<file path="src/rtl/alu_pkg.sv">
// Shared ALU op codes and MIPS R-type funct values for the execute stage.
package alu_pkg;

  localparam int OP_W    = 4;
  localparam int FUNCT_W = 6;

  localparam logic [OP_W-1:0] ALU_AND = 4'b0000;
  localparam logic [OP_W-1:0] ALU_OR  = 4'b0001;
  localparam logic [OP_W-1:0] ALU_ADD = 4'b0010;
  localparam logic [OP_W-1:0] ALU_SUB = 4'b0110;
  localparam logic [OP_W-1:0] ALU_SLT = 4'b0111;
  localparam logic [OP_W-1:0] ALU_NOR = 4'b1100;
  localparam logic [OP_W-1:0] ALU_SLL = 4'b1101;
  localparam logic [OP_W-1:0] ALU_SRL = 4'b1110;

  localparam logic [FUNCT_W-1:0] FUNCT_SLL  = 6'h00;
  localparam logic [FUNCT_W-1:0] FUNCT_SRL  = 6'h02;
  localparam logic [FUNCT_W-1:0] FUNCT_ADD  = 6'h20;
  localparam logic [FUNCT_W-1:0] FUNCT_ADDU = 6'h21;
  localparam logic [FUNCT_W-1:0] FUNCT_SUB  = 6'h22;
  localparam logic [FUNCT_W-1:0] FUNCT_SUBU = 6'h23;
  localparam logic [FUNCT_W-1:0] FUNCT_AND  = 6'h24;
  localparam logic [FUNCT_W-1:0] FUNCT_OR   = 6'h25;
  localparam logic [FUNCT_W-1:0] FUNCT_NOR  = 6'h27;
  localparam logic [FUNCT_W-1:0] FUNCT_SLT  = 6'h2A;

endpackage

</file>
<file path="src/rtl/alu_funct_decode.sv">
// Combinational MIPS R-type funct -> ALU op decoder with shift and illegal flags.
module alu_funct_decode
  import alu_pkg::*;
(
  input  logic [FUNCT_W-1:0] funct,
  output logic [OP_W-1:0]    op,
  output logic               is_shift,
  output logic               illegal
);

  always_comb begin
    op       = ALU_AND;
    is_shift = 1'b0;
    illegal  = 1'b0;
    case (funct)
      FUNCT_AND:              op = ALU_AND;
      FUNCT_OR:               op = ALU_OR;
      FUNCT_ADD, FUNCT_ADDU:  op = ALU_ADD;
      FUNCT_SUB, FUNCT_SUBU:  op = ALU_SUB;
      FUNCT_SLT:              op = ALU_SLT;
      FUNCT_NOR:              op = ALU_NOR;
      FUNCT_SLL: begin
        op       = ALU_SLL;
        is_shift = 1'b1;
      end
      FUNCT_SRL: begin
        op       = ALU_SRL;
        is_shift = 1'b1;
      end
      default:                illegal = 1'b1;
    endcase
  end

endmodule

</file>
<file path="src/rtl/alu_issue_ctrl.sv">
// Two-stage EX/WB issue controller for the external 32-bit ALU with valid/ready backpressure.
// Optional retire/illegal counters are enabled with `define ALU_ISSUE_STATS_EN.
module alu_issue_ctrl
  import alu_pkg::*;
#(
  parameter int WIDTH = 32,
  parameter int RD_W  = 5
) (
  input  logic               clk,
  input  logic               reset,
  input  logic               in_valid,
  output logic               in_ready,
  input  logic [FUNCT_W-1:0] in_funct,
  input  logic [WIDTH-1:0]   in_rs,
  input  logic [WIDTH-1:0]   in_rt,
  input  logic [4:0]         in_shamt,
  input  logic [RD_W-1:0]    in_rd,
  output logic [OP_W-1:0]    alu_op,
  output logic [WIDTH-1:0]   alu_first,
  output logic [WIDTH-1:0]   alu_second,
  output logic [4:0]         alu_shamt,
  input  logic [WIDTH-1:0]   alu_result,
  input  logic               alu_zero,
  output logic               wb_valid,
  input  logic               wb_ready,
  output logic               wb_we,
  output logic [RD_W-1:0]    wb_rd,
  output logic [WIDTH-1:0]   wb_data,
  output logic               wb_zero,
`ifdef ALU_ISSUE_STATS_EN
  output logic [31:0]        stat_retired,
  output logic [15:0]        stat_illegal,
`endif
  output logic               wb_illegal
);

  logic [OP_W-1:0] dec_op;
  logic            dec_is_shift;
  logic            dec_illegal;

  alu_funct_decode u_decode (
    .funct    (in_funct),
    .op       (dec_op),
    .is_shift (dec_is_shift),
    .illegal  (dec_illegal)
  );

  // Stage 1: decoded request; drives the ALU directly.
  logic             s1_valid_q, s1_valid_d;
  logic [OP_W-1:0]  s1_op_q, s1_op_d;
  logic [WIDTH-1:0] s1_first_q, s1_first_d;
  logic [WIDTH-1:0] s1_second_q, s1_second_d;
  logic [4:0]       s1_shamt_q, s1_shamt_d;
  logic [RD_W-1:0]  s1_rd_q, s1_rd_d;
  logic             s1_illegal_q, s1_illegal_d;

  // Stage 2: captured write-back beat.
  logic             s2_valid_q, s2_valid_d;
  logic [WIDTH-1:0] s2_data_q, s2_data_d;
  logic             s2_zero_q, s2_zero_d;
  logic [RD_W-1:0]  s2_rd_q, s2_rd_d;
  logic             s2_illegal_q, s2_illegal_d;
  logic             s2_we_q, s2_we_d;

  logic s1_adv;
  logic accept;

  assign s1_adv   = s1_valid_q && (!s2_valid_q || wb_ready);
  assign in_ready = !s1_valid_q || s1_adv;
  assign accept   = in_valid && in_ready;

  always_comb begin
    s1_valid_d   = s1_valid_q;
    s1_op_d      = s1_op_q;
    s1_first_d   = s1_first_q;
    s1_second_d  = s1_second_q;
    s1_shamt_d   = s1_shamt_q;
    s1_rd_d      = s1_rd_q;
    s1_illegal_d = s1_illegal_q;
    if (accept) begin
      s1_valid_d   = 1'b1;
      s1_op_d      = dec_illegal ? ALU_AND : dec_op;
      s1_rd_d      = in_rd;
      s1_illegal_d = dec_illegal;
      if (dec_illegal) begin
        s1_first_d  = '0;
        s1_second_d = '0;
        s1_shamt_d  = '0;
      end else if (dec_is_shift) begin
        s1_first_d  = in_rt;
        s1_second_d = '0;
        s1_shamt_d  = in_shamt;
      end else begin
        s1_first_d  = in_rs;
        s1_second_d = in_rt;
        s1_shamt_d  = '0;
      end
    end else if (s1_adv) begin
      // Operands are left in place so the ALU inputs do not toggle needlessly.
      s1_valid_d = 1'b0;
    end
  end

  always_comb begin
    s2_valid_d   = s2_valid_q;
    s2_data_d    = s2_data_q;
    s2_zero_d    = s2_zero_q;
    s2_rd_d      = s2_rd_q;
    s2_illegal_d = s2_illegal_q;
    s2_we_d      = s2_we_q;
    if (s1_adv) begin
      s2_valid_d   = 1'b1;
      s2_data_d    = s1_illegal_q ? '0 : alu_result;
      s2_zero_d    = s1_illegal_q ? 1'b0 : alu_zero;
      s2_rd_d      = s1_rd_q;
      s2_illegal_d = s1_illegal_q;
      s2_we_d      = !s1_illegal_q && (s1_rd_q != '0);
    end else if (wb_ready) begin
      s2_valid_d = 1'b0;
    end
  end

  always_ff @(posedge clk or posedge reset) begin
    if (reset) begin
      s1_valid_q   <= 1'b0;
      s1_op_q      <= ALU_AND;
      s1_first_q   <= '0;
      s1_second_q  <= '0;
      s1_shamt_q   <= '0;
      s1_rd_q      <= '0;
      s1_illegal_q <= 1'b0;
      s2_valid_q   <= 1'b0;
      s2_data_q    <= '0;
      s2_zero_q    <= 1'b0;
      s2_rd_q      <= '0;
      s2_illegal_q <= 1'b0;
      s2_we_q      <= 1'b0;
    end else begin
      s1_valid_q   <= s1_valid_d;
      s1_op_q      <= s1_op_d;
      s1_first_q   <= s1_first_d;
      s1_second_q  <= s1_second_d;
      s1_shamt_q   <= s1_shamt_d;
      s1_rd_q      <= s1_rd_d;
      s1_illegal_q <= s1_illegal_d;
      s2_valid_q   <= s2_valid_d;
      s2_data_q    <= s2_data_d;
      s2_zero_q    <= s2_zero_d;
      s2_rd_q      <= s2_rd_d;
      s2_illegal_q <= s2_illegal_d;
      s2_we_q      <= s2_we_d;
    end
  end

  assign alu_op     = s1_op_q;
  assign alu_first  = s1_first_q;
  assign alu_second = s1_second_q;
  assign alu_shamt  = s1_shamt_q;

  assign wb_valid   = s2_valid_q;
  assign wb_we      = s2_we_q;
  assign wb_rd      = s2_rd_q;
  assign wb_data    = s2_data_q;
  assign wb_zero    = s2_zero_q;
  assign wb_illegal = s2_illegal_q;

`ifdef ALU_ISSUE_STATS_EN
  logic [31:0] stat_retired_q, stat_retired_d;
  logic [15:0] stat_illegal_q, stat_illegal_d;
  logic        retire;

  assign retire = s2_valid_q && wb_ready;

  // Counters wrap naturally at their maximum.
  always_comb begin
    stat_retired_d = stat_retired_q;
    stat_illegal_d = stat_illegal_q;
    if (retire) begin
      stat_retired_d = stat_retired_q + 32'd1;
      if (s2_illegal_q) stat_illegal_d = stat_illegal_q + 16'd1;
    end
  end

  always_ff @(posedge clk or posedge reset) begin
    if (reset) begin
      stat_retired_q <= '0;
      stat_illegal_q <= '0;
    end else begin
      stat_retired_q <= stat_retired_d;
      stat_illegal_q <= stat_illegal_d;
    end
  end

  assign stat_retired = stat_retired_q;
  assign stat_illegal = stat_illegal_q;
`endif

endmodule

</file>
<file path="config.mk">
export PLATFORM = ihp-sg13g2
export DESIGN_NAME = alu_issue_ctrl
export DESIGN_NICKNAME = d
export VERILOG_FILES = /design/src/rtl/alu_pkg.sv /design/src/rtl/alu_funct_decode.sv /design/src/rtl/alu_issue_ctrl.sv
export SDC_FILE = /design/constraint.sdc
export NUM_CORES = 1
export LEC_CHECK = 0
export BUFFER_PORTS_ARGS = -buffer_cell sg13g2_buf_1
export CORE_ASPECT_RATIO = 0.75
export CORE_MARGIN = 25
export CORE_UTILIZATION = 54
export DETAILED_ROUTE_END_ITERATION = 12
export PLACE_DENSITY = 0.93
export SLEW_MARGIN = 20
export SYNTH_ARGS = -nofsm -noshare
export SYNTH_HDL_FRONTEND = slang
export SYNTH_SLANG_ARGS = --single-unit
</file>
<file path="constraint.sdc">
create_clock -name clk -period 5.24 [get_ports clk]
set_input_delay 0.524 -clock clk [delete_from_list [all_inputs] [get_ports clk]]
set_output_delay 0.524 -clock clk [all_outputs]
set_load 0.005 [all_outputs]
</file>
Yosys cells after proc, flatten, opt, wreduce, memory -nomap -nowiden
Index checks and enable logic that the tools add are counted.

storage, ports and cells
  register bits after elaboration = 121
  bits of input ports = 117
  output and inout port bits = 115
  logic and storage cells = 54

operators by class
  equal/unequal tests = 9
  multiplexer cells = 16
  reductions and logical operators = 16

operator list
  kind                                                             count
  32-bit two-way mux                                               5
  6-bit == test, second input constant                             8
  4-bit case mux with 7 select lines                               1
  5-bit two-way mux                                                2
  10-bit OR reduction                                              1
  1-bit two-way mux                                                7
  6-bit by 2-bit == test with 1-bit output, second input constant  1
  6-bit logical NOT                                                1
  2-bit OR reduction                                               3
  5-bit nonzero test                                               1
  4-bit two-way mux                                                1
  2-bit nonzero test                                               2
  1-bit logical AND                                                3
  1-bit logical NOT                                                3
  1-bit logical OR                                                 2

Logic depth before layout (Yosys ltp)
Gate-level depths: netlist (run 1).

  depth after elaboration = 6
  mapped depth = 7
  mapped depth without buffers = 4

Cells and area by module
Synthesis (run 1) repeated with hierarchy kept, for this count alone.

unflattened totals
  cells, all modules = 525
  area total of the unflattened synthesis = 10369.3 µm²

modules (own cells, without submodules)
  module            instances  cells each  area an instance (µm²)  seq. area each (µm²)
  alu_issue_ctrl    1          499         10113.5                 5927.6
  alu_funct_decode  1          26          255.8                   0.0

Worst setup path before layout (run 1)
Ideal clock, no wire load.

  kind = input port to flip-flop
  start point = input in_funct[0]
  end point = register s1_first_q[28] (netlist: alu_first[28])
  setup time = 0.119 ns
  arrival = 1.294 ns
  required time = 5.121 ns
  path slack = 3.827 ns
  cell stages on the path = 7
  buffers on the path = 3
  cell sequence = buf_4 > nor4_2 > and2_1 > buf_8 > buf_8 > mux2_1 > a21o_1

on the way
  word-level cells in the longest chain between the ends = 5
  elaborated cells on any way between the ends = 15
  those cells by class = 9 x eq/ne; 3 x mux; 3 x reduce/logical

ends and longest elaborated chain
  what                                                                                  line                    source
  from (decl)                                                                           alu_issue_ctrl.sv:13    input logic [FUNCT_W-1:0] in_funct,
  6-bit by 2-bit == test with 1-bit output / 6-bit logical NOT (equally long branches)  alu_funct_decode.sv:15  case (funct)
  2-bit OR reduction (no line)                                                          n/a
  1-bit two-way mux                                                                     alu_funct_decode.sv:15
  32-bit two-way mux                                                                    alu_issue_ctrl.sv:89    end else if (dec_is_shift) begin
  32-bit two-way mux *                                                                  alu_issue_ctrl.sv:85    if (dec_illegal) begin
  to (signal assigned)                                                                  alu_issue_ctrl.sv:141   s1_first_q <= s1_first_d;
  to (decl)                                                                             alu_issue_ctrl.sv:51    logic [WIDTH-1:0] s1_first_q, s1_first_d;

Mark *: on every way between the ends. The rest lies on a longest branch, timed or not.
A chain may end at the register's enable or synchronous reset.

Final worst setup path (run 1)
  start point = input wb_ready
  end point = register s1_first_q[16] (netlist: alu_first[16])

on the way
  word-level cells in the longest chain between the ends = 4

ends and longest elaborated chain
  what               line                  source
  from (decl)        alu_issue_ctrl.sv:25  input logic wb_ready,
  1-bit logical OR   alu_issue_ctrl.sv:68  assign s1_adv = s1_valid_q && (!s2_valid_q || wb_ready);
  1-bit logical AND  alu_issue_ctrl.sv:68
  1-bit logical OR   alu_issue_ctrl.sv:69  assign in_ready = !s1_valid_q || s1_adv;
  1-bit logical AND  alu_issue_ctrl.sv:70  assign accept = in_valid && in_ready;

No other way between the ends.

==> impl_metrics.ini, run 1 <==
[worst_setup_path]
required_ns = 5.49
startpoint_type = input pin
worstSetupPathType = in2reg
arrival_ns = 1.99
critPathLaunch = wb_ready
path_max_fanout = 8
r2r-start = wb_valid
cp-end-kind = flip-flop
rrSetupSlack_ns = 3.53

[clock_tree]
clk_path_buf_depth = 3
ctsResizeCount = 0
cts.repair_timing.setup_buffer_count = 0
ctsHoldBuffers = 0
numCtsBuffers = 49
cts_tree = done
clk_pin_slew_ns = 0.02
clk_latency_ns = 0.37
htreeDepth = 5
root_buffer = buf_8
cts.sinks = 121

[synthesis]
synth_ff_type = dfrbpq_1
synth.area.top_cells = dfrbpq_1, nand2_1, mux2_1, o21ai_1, a21o_1
synth_most_common_cell = nand2_1
synth_common_cells = nand2_1, dfrbpq_1, o21ai_1
synth.avg_cell_area_um2 = 19.1
syn-cell-area_mm2 = 0.0100
syn-num-nets = 641
synth.top_cell.area_share_pct = 59.2
yosys_warnings = 1
ys_ff_latch = 121
synth_cell_types = 24
seq_area_frac_synth_pct = 59.2
synthXorXnorAreaFrac_pct = 0
synth-simple-area-share_pct = 15.9
synth_comb_area_leader = simple AND/OR/NAND/NOR gates
synth_area_leader_cell = dfrbpq_1
syn_inst = 524
synth_compound_area_share_pct = 12.2
synthMuxAreaShare_pct = 7.61

[grt]
grt_pass1_wl_um = 38800
grt_pass1_vias = 5030
grt_max_degree = 17
antenna_found_initial = 0
overflow = 0
groute.usage.overall_pct = 10.0

[worst_hold_path]
min-delay-start = wb_data[18]
holdCritPathClass = reg2reg

[routing]
wl_um = 26500
final_antenna_net_count = 0
drt-wirelength-per-cell_um = 31.8
dr_total_vias = 5092
vias_per_cell = 6.10
drtIter0Drc = 339
first_pass_iters = 5
drc = 0

[timing]
drv_fanout = 1
min_period_ns = 1.74
finalMaxSlewViolations = 0
skew_ns = 0.00931
worst_pin_slew_ns = 0.308
fin_hold_ws_ns = 0.277
fin_setup_tns_ns = 0
relSlewSlack_pct = 87.7
setup_violations = 0
hold_violations = 0
timing.fmax_mhz = 574
layout_setup_ws_ns = 3.50
grt_setup_unrepaired = no
fin_crit_sh_pct = 33.2

[run_status]
status = finished, violations left
failed_checks = fanout limit

[layout]
drive_gt1_share_pct = 6.23
nNetsFinal = 947
final_util_pct = 74.4
syn2layout_area_growth_pct = 31.9
n_antenna_cell = 0
layout.cells.non_filler = 835

[place]
hpwl_um = 21500
place.gp.congestion = 0.607
dp.cells = 779
numPortBuffers = 231
place_ws_ns = 3.20

[flow_run]
drv_cap = 0

[die]
die_h_um = 168
io_pins = 232
start_util_pct = 56.4
dieWidth_um = 207
core-area_mm2 = 0.0177
row_count = 30
taps = 0
die_area_mm2 = 0.0348

[pwr]
p_leak_uw = 0.391
power_density_mw_per_mm2 = 214
vdd_ir_drop_max_uv = 4110
[report_power, final]
part           switching [uW]  total [uW]  internal (uW)
clock                     359        1270            907
sequential               25.7        1370           1340
combinational             108         187           79.7
[flip-flops by register name, indices dropped and copies added (netlist names)]
name          cells
wb_illegal        1
wb_we             1
s1_rd_q           5
wb_data          32
alu_second       32
wb_rd             5
s1_illegal_q      1
wb_zero           1
alu_first        32
wb_valid          1
alu_shamt         5
alu_op            4
s1_valid_q        1
[cells in the final DEF (no fill, tap or decap)]
master	netlist	layout
a21o_1	42	42
a21oi_1	4	4
a21oi_2	1	1
a22oi_1	1	1
and2_1	42	42
buf_1	13	295
buf_16	0	16
buf_8	8	33
dfrbpq_1	121	121
inv_1	4	11
mux2_1	42	42
nand2_1	137	137
nand2_2	1	1
nand2b_1	5	5
nand3_1	1	1
nand3b_1	1	1
nand4_1	1	1
nor2_1	2	2
nor2b_1	3	3
nor3_1	3	3
nor4_1	3	3
nor4_2	1	1
o21ai_1	69	69
[critical path: stages]
cell and delay, ns:
buf_1 0.06, nand3b_1 0.20, nand2_2 0.12, buf_1 0.16, buf_1 0.16, buf_1 0.19
buf_1 0.18, buf_1 0.19, and2_1 0.14, a21o_1 0.07
[final timing paths]
path	endpoint	cells past startpoint
setup / recovery	alu_first[16]	10
hold / removal	wb_data[18]	2
min in group asynchronous	alu_second[14]	2
max in group asynchronous	alu_second[6]	7
hold reg to reg	wb_data[18]	2
setup reg to reg	alu_first[16]	9
[metrics by stage]
stage               power, uW  instance area, um^2
floorplan                1470                10000
global placement         1550                11700
detailed placement       1560                11700
CTS                      2830                13200
global route             2910                13200
finish                   2820                13200
[area by class of cell]
| type | count | area [um^2] |
|---|---|---|
| flip-flops and latches | 121 | 5930 |
| fillers | 733 | 4540 |
| multi-input cells | 359 | 3570 |
| repair buffers | 295 | 2140 |
| clock buffers | 49 | 1500 |
| clock inverters | 7 | 38.1 |
| inverters | 4 | 21.8 |
[routing by layer]
metal   vias to the layer above  wire (um)  GRT usage, %  share of wire [%]
Metal1                     2463          -             -                  -
Metal2                     2443      14700          27.5                 55
Metal3                      186      10700          13.9                 40
Metal4                        0       1150         0.138                4.3
Metal5                        -          0             0                  0
[cell families after synthesis]
group | count (synthesis)
AO/OA/AOI/OAI | 117
buffers and inverters | 44
flip-flops | 121
multiplexers | 42
AND/OR/NAND/NOR | 200
No activity file was read; power rests on OpenSTA's default activity.
==> run 2, diff against run 1 <==
--- a/config.mk
+++ b/config.mk
@@ -5,12 +5,13 @@
 export SDC_FILE = /design/constraint.sdc
 export NUM_CORES = 1
 export LEC_CHECK = 0
+export ABC_AREA = 1
 export BUFFER_PORTS_ARGS = -buffer_cell sg13g2_buf_1
 export CORE_ASPECT_RATIO = 0.75
 export CORE_MARGIN = 25
-export CORE_UTILIZATION = 54
+export CORE_UTILIZATION = 46
 export DETAILED_ROUTE_END_ITERATION = 12
-export PLACE_DENSITY = 0.93
+export PLACE_DENSITY = 0.83
 export SLEW_MARGIN = 20
 export SYNTH_ARGS = -nofsm -noshare
 export SYNTH_HDL_FRONTEND = slang
==> constraint.sdc (replaced) <==
create_clock -name clk -period 1.45 [get_ports clk]
set_input_delay 0.145 -clock clk [delete_from_list [all_inputs] [get_ports clk]]
set_output_delay 0.145 -clock clk [all_outputs]
set_load 0.005 [all_outputs]
==> run 2 against run 1 <==
Core utilization shrank 8.9 points; the flow still finishes with violations (fanout limit); worst setup slack lost 3.3 ns; total power increased to 3.8 times the previous value; critical endpoint is now alu_first[24]; global-route usage decreased by 0.46 points.
==> impl_metrics.ini, run 2 <==
[die]
taps = 0
die_area_mm2 = 0.0414
dieWidth_um = 227
die_h_um = 183
io_pins = 232
core-area_mm2 = 0.0226
start_util_pct = 47.7
row_count = 34

[clock_tree]
numCtsBuffers = 49
cts_tree = done
clk_path_buf_depth = 3
cts.sinks = 121
clk_latency_ns = 0.36
clk_pin_slew_ns = 0.02
htreeDepth = 5
root_buffer = buf_8

[synthesis]
yosys_warnings = 1
ys_ff_latch = 121
synth.avg_cell_area_um2 = 15.8
synth_cell_types = 20
seq_area_frac_synth_pct = 54.9
synth_common_cells = nand2_1, dfrbpq_1, nand2_2
synth.area.top_cells = dfrbpq_1, nand2_1, nand2_2, o21ai_1, nand3_1
synth_most_common_cell = nand2_1
syn-num-nets = 798
synth.top_cell.area_share_pct = 54.9
synth_area_leader_cell = dfrbpq_1
syn-cell-area_mm2 = 0.0108
syn_inst = 681
synth_ff_type = dfrbpq_1

[grt]
grtUsagemetal4_pct = 0
groute.usage.overall_pct = 9.56
busiest_layer = Metal2
grt.metal3_usage_pct = 15.0
grt_pass1_vias = 6050
grt_pass1_wl_um = 44700
overflow = 0
metal2_usage_pct = 24.2
grt_max_degree = 17
antenna_found_initial = 0

[routing]
final_antenna_net_count = 0
vias_per_cell = 5.40
route.metal4.wl_um = 813
wl_metal2_um = 16100
drt-wirelength-per-cell_um = 28.0
dr_total_vias = 5763
first_pass_iters = 4
dr_wl_metal3_um = 13000
drtIter0Drc = 248
drc = 0
wl_um = 29900

[pwr]
power_frac_comb_pct = 9.2
power_switching_uw = 1980
seqPwrFrac_pct = 47.6
power_density_mw_per_mm2 = 715
vdd_ir_drop_max_uv = 7980
p_leak_uw = 0.598
swShare_pct = 18.7
clockPowerShare_pct = 43.2
p_int_uw = 8610

[timing]
relSlewSlack_pct = 90.1
grt_setup_unrepaired = no
skew_ns = 0.00423
drv_fanout = 1
hold_violations = 0
setup_violations = 0
finalMaxSlewViolations = 0
min_period_ns = 1.26
timing.fmax_mhz = 793
fin_crit_sh_pct = 87.0
fin_setup_tns_ns = 0
worst_pin_slew_ns = 0.249

[layout]
syn2layout_area_growth_pct = 37.4
n_antenna_cell = 0
layout_common_cells = buf_1, nand2_1, dfrbpq_1, nand2_2, inv_1
mostFrequentLayoutCell = buf_1
nFillCells = 1126
drive_gt1_share_pct = 12.8
register_area_mm2 = 0.00593
multi_input_area_mm2 = 0.00389
nNetsFinal = 1180
final_util_pct = 65.5

[place]
place.gp.congestion = 0.593
hpwl_um = 22700
numPortBuffers = 231

[worst_setup_path]
r2r-start = wb_valid
worstSetupPathType = in2reg
critPathLaunch = wb_ready
cp-end-kind = flip-flop
startpoint_type = input pin
required_ns = 1.69
path_max_fanout = 8
arrival_ns = 1.50

[flow_run]
drv_cap = 0

[run_status]
status = finished, violations left
failed_checks = fanout limit

[worst_hold_path]
holdCritPathClass = in2reg
min-delay-start = in_rt[0]
## run 2: path summary, 6_finish.rpt
path,slack [ns],end,cells past startpoint
worst min-delay path,0.03,alu_second[0],4
min in group asynchronous,0.08,wb_data[25],2
worst max-delay path,0.19,alu_first[24],11
max in group asynchronous,0.90,alu_second[24],4
worst min register to register,0.29,wb_rd[4],2
worst max register to register,0.23,alu_first[24],8
## run 2: final cells by class
cell class	instances	share of cell area, %
Timing Repair Buffer	370	21.2
Clock buffer	49	10.1
Clock inverter	7	0.257
Multi-Input combinational cell	465	26.2
Sequential cell	121	40.0
Inverter	56	2.14
## run 2: kinds of logic after synthesis
logic type	count (synthesis)	synth area share [%]
flops	121	54.9
simple gates	408	31.2
compound gates	57	4.83
buf+inv	95	9.01
## run 2: worst max-delay path, cell delays in order
cell           delay, ns
dlygate4sd3_1       0.34
buf_1               0.09
inv_4               0.03
nand3_1             0.07
nand2_2             0.11
nor2_2              0.21
buf_1               0.21
nand2_1             0.11
nand2_1             0.08
nand2_2             0.06
nand2_1             0.04
## run 2: power groups by stage
stage / Sequential (uW) / Combinational [uW] / Clock (uW)
floorplan: 5070 / 491 / 0
global placement: 5060 / 878 / 0
detailed placement: 5070 / 899 / 0
CTS: 5040 / 982 / 4600
global route: 5060 / 1090 / 4800
finish: 5040 / 975 / 4580
## run 2: per-stage QoR
step           hold slack, ns  area [um^2]  instances  power (uW)  setup WS (ns)
3_5_place_dp            0.282        12600        968        5970          0.182
4_1_cts               0.00540        14800       1068       10600          0.194
3_3_place_gp            0.277        12600        968        5940          0.226
5_1_grt                0.0188        14800       1068       11000         0.0970
6_report               0.0311        14800       1068       10600          0.188
2_1_floorplan           0.244        10800        681        5560         0.0358
## run 2: metal layers
layer	vias to the layer above	part of all wire, %
Metal4	0	2.7
Metal5	-	0
Metal3	141	43
Metal1	2964	-
Metal2	2658	54
## run 2: repair_timing
item | in CTS | in global routing
setup buffers | 0 | 0
endpoints found under the hold margin | 44 | 0
gates resized for setup | 0 | 0
setup endpoints to repair | 0 | 0
hold buffers | 44 | 0
==> run 3, diff against run 2 <==
--- a/config.mk
+++ b/config.mk
@@ -9,9 +9,9 @@
 export BUFFER_PORTS_ARGS = -buffer_cell sg13g2_buf_1
 export CORE_ASPECT_RATIO = 0.75
 export CORE_MARGIN = 25
-export CORE_UTILIZATION = 46
+export CORE_UTILIZATION = 51
 export DETAILED_ROUTE_END_ITERATION = 12
-export PLACE_DENSITY = 0.83
+export PLACE_DENSITY = 0.87
 export SLEW_MARGIN = 20
 export SYNTH_ARGS = -nofsm -noshare
 export SYNTH_HDL_FRONTEND = slang
==> constraint.sdc (replaced) <==
create_clock -name clk -period 1.2 [get_ports clk]
set_input_delay 0.12 -clock clk [delete_from_list [all_inputs] [get_ports clk]]
set_output_delay 0.12 -clock clk [all_outputs]
set_load 0.005 [all_outputs]
==> run 3 against run 2 <==
Count of clock-buffer cells in the layout stayed put; core utilization rose by 11 points; via count grew 5.8%; first-iteration DRC count increased by 64%; the flow still finishes with violations (fanout limit); clock power grew 21%; clock skew increased by 0.0088 ns; critical endpoint is now alu_second[6]; critical path type unchanged.
==> impl_metrics.ini, run 3 (same netlist as run 2, synthesis figures left out) <==
[routing]
route.metal4.wl_um = 1890
first_pass_iters = 5
wl_metal2_um = 17100
wl_um = 31000
drt-wirelength-per-cell_um = 28.2
drtIter0Drc = 406
vias_per_cell = 5.53
dr_total_vias = 6099
final_antenna_net_count = 0
drc = 0
dr_wl_metal3_um = 12000

[die]
io_pins = 232
taps = 0
core-area_mm2 = 0.0202
start_util_pct = 53.4
dieWidth_um = 218
row_count = 32
die_h_um = 176
die_area_mm2 = 0.0383

[worst_setup_path]
cp_common_cell = nand2_2
startpoint_type = input pin
ff2ff_path_depth = 7
rrSetupSlack_ns = 0.13
r2r-start = s1_valid_q
crit_buf_inv = 4
worstSetupPathType = in2reg
cp_cell_sequence = dlygate4sd3_1, buf_1, inv_4, nand2_2, nor2b_1, nor2b_2, nand2_2, buf_2, nor2b_1, nand2_2, nand2_1
arrival_ns = 1.33
required_ns = 1.44
max_stage_delay_ns = 0.35
path_max_fanout = 8
cp-end-kind = flip-flop
path_delay_family = buffers and inverters
slowest_stage = dlygate4sd3_1
rr_endpoint = alu_first[24]

[grt]
antenna_found_initial = 0
overflow = 0
grt_pass1_wl_um = 46200
grt_pass1_vias = 6112
grt_max_degree = 17
groute.usage.overall_pct = 10.7

[layout]
mostFrequentLayoutCell = buf_1
syn2layout_area_growth_pct = 43.7
nFillCells = 767
layout_common_cells = buf_1, nand2_1, dfrbpq_1, dlygate4sd3_1, nand2_2
n_antenna_cell = 0
drive_gt1_share_pct = 14.7
nNetsFinal = 1214

[clock_tree]
clk_pin_slew_ns = 0.02
root_buffer = buf_8
cts_tree = done
cts.sinks = 121
clk_path_buf_depth = 3
htreeDepth = 5
clk_latency_ns = 0.37
numCtsBuffers = 49

[pwr]
power_frac_comb_pct = 10.0
seqPwrFrac_pct = 47.1
vdd_ir_drop_max_uv = 15500
power_density_mw_per_mm2 = 834
p_int_uw = 10500
clockPowerShare_pct = 42.8
finalPower_uw = 12900
swShare_pct = 18.8
p_leak_uw = 0.444
power_switching_uw = 2430

[place]
numPortBuffers = 231
place.gp.congestion = 0.569
hpwl_um = 22100

[timing]
grt_setup_unrepaired = no
drv_fanout = 1
skew_ns = 0.0131
min_period_ns = 1.09
fin_hold_ws_ns = 0.00858
relSlewSlack_pct = 90.2
fin_crit_sh_pct = 90.9
hold_violations = 0
timing.fmax_mhz = 917
setup_violations = 0
finalMaxSlewViolations = 0
worst_pin_slew_ns = 0.247

[worst_hold_path]
min-delay-start = in_rt[11]
min_to = alu_second[11]
holdCritPathClass = in2reg
whs_path_depth = 4

[run_status]
status = finished, violations left
failed_checks = fanout limit

[flow_run]
drv_cap = 0
## run 3: cell count changes in the layout (fill, tap and decap cells not counted), sizes merged
cell         delta
buf             +1
dlygate4sd3    +33
## run 3: power by group through the flow
stage / Clock (uW) / Sequential [uW] / Combinational (uW)
finish: 5540 / 6100 / 1300
global route: 5770 / 6130 / 1440
CTS: 5530 / 6090 / 1270
detailed placement: 0 / 6120 / 1110
global placement: 0 / 6110 / 1080
floorplan: 0 / 6110 / 594
## run 3: repair_timing
item,CTS,global route
setup buffers,0,3
setup endpoints to repair,0,22
gates resized for setup,0,5
endpoints found under the hold margin,74,1
hold buffers,76,1
## run 3: worst reg2reg max path: stages, from the launching register on
cell	delay, ns
dfrbpq_1	0.20
nand3_1	0.15
nand2_2	0.07
buf_4	0.13
buf_8	0.09
buf_2	0.13
nand2_1	0.11
nand2_1	0.06
## run 3: worst max-delay path by stage
| stage | from | endpoint | slack (ns) | cells past startpoint |
|---|---|---|---|---|
| after global placement | in_funct[5] | alu_first[4] | 0.03 | 10 |
| after CTS | wb_valid | alu_second[1] | 0.06 | 8 |
| final | wb_ready | alu_second[6] | 0.11 | 11 |
| after floorplan | in_funct[0] | alu_first[14] | 0.31 | 11 |
| after global routing | wb_valid | alu_second[6] | 0.008 | 8 |
| after detailed placement | in_funct[1] | alu_first[5] | -0.01 | 8 |
## run 3: layout make-up
type	instances	area, um^2	area share (%)
flip-flops and latches	121	5930	38.2
repair buffers	404	3820	24.7
clock inverters	7	38.1	0.246
clock buffers	49	1500	9.70
multi-input cells	465	3890	25.1
inverters	56	321	2.07
## run 3: metal layers
metal / track usage, % / part of all wire, %
Metal2: 28.6 / 55
Metal4: 0.863 / 6.1
Metal3: 15.1 / 39
Metal5: 0 / 0.039
## run 3: per-stage QoR
step | instances | TNS (ns) | setup slack [ns] | utilization (%) | cell area [um^2]
floorplan | 681 | 0 | 0.314 | - | 10800
global placement | 966 | 0 | 0.0317 | 62.6 | 12700
detailed placement | 966 | -0.0112 | -0.00958 | 62.6 | 12700
CTS | 1098 | 0 | 0.0591 | 76.4 | 15400
global route | 1102 | 0 | 0.00802 | 76.7 | 15500
finish | 1102 | 0 | 0.109 | 76.7 | 15500
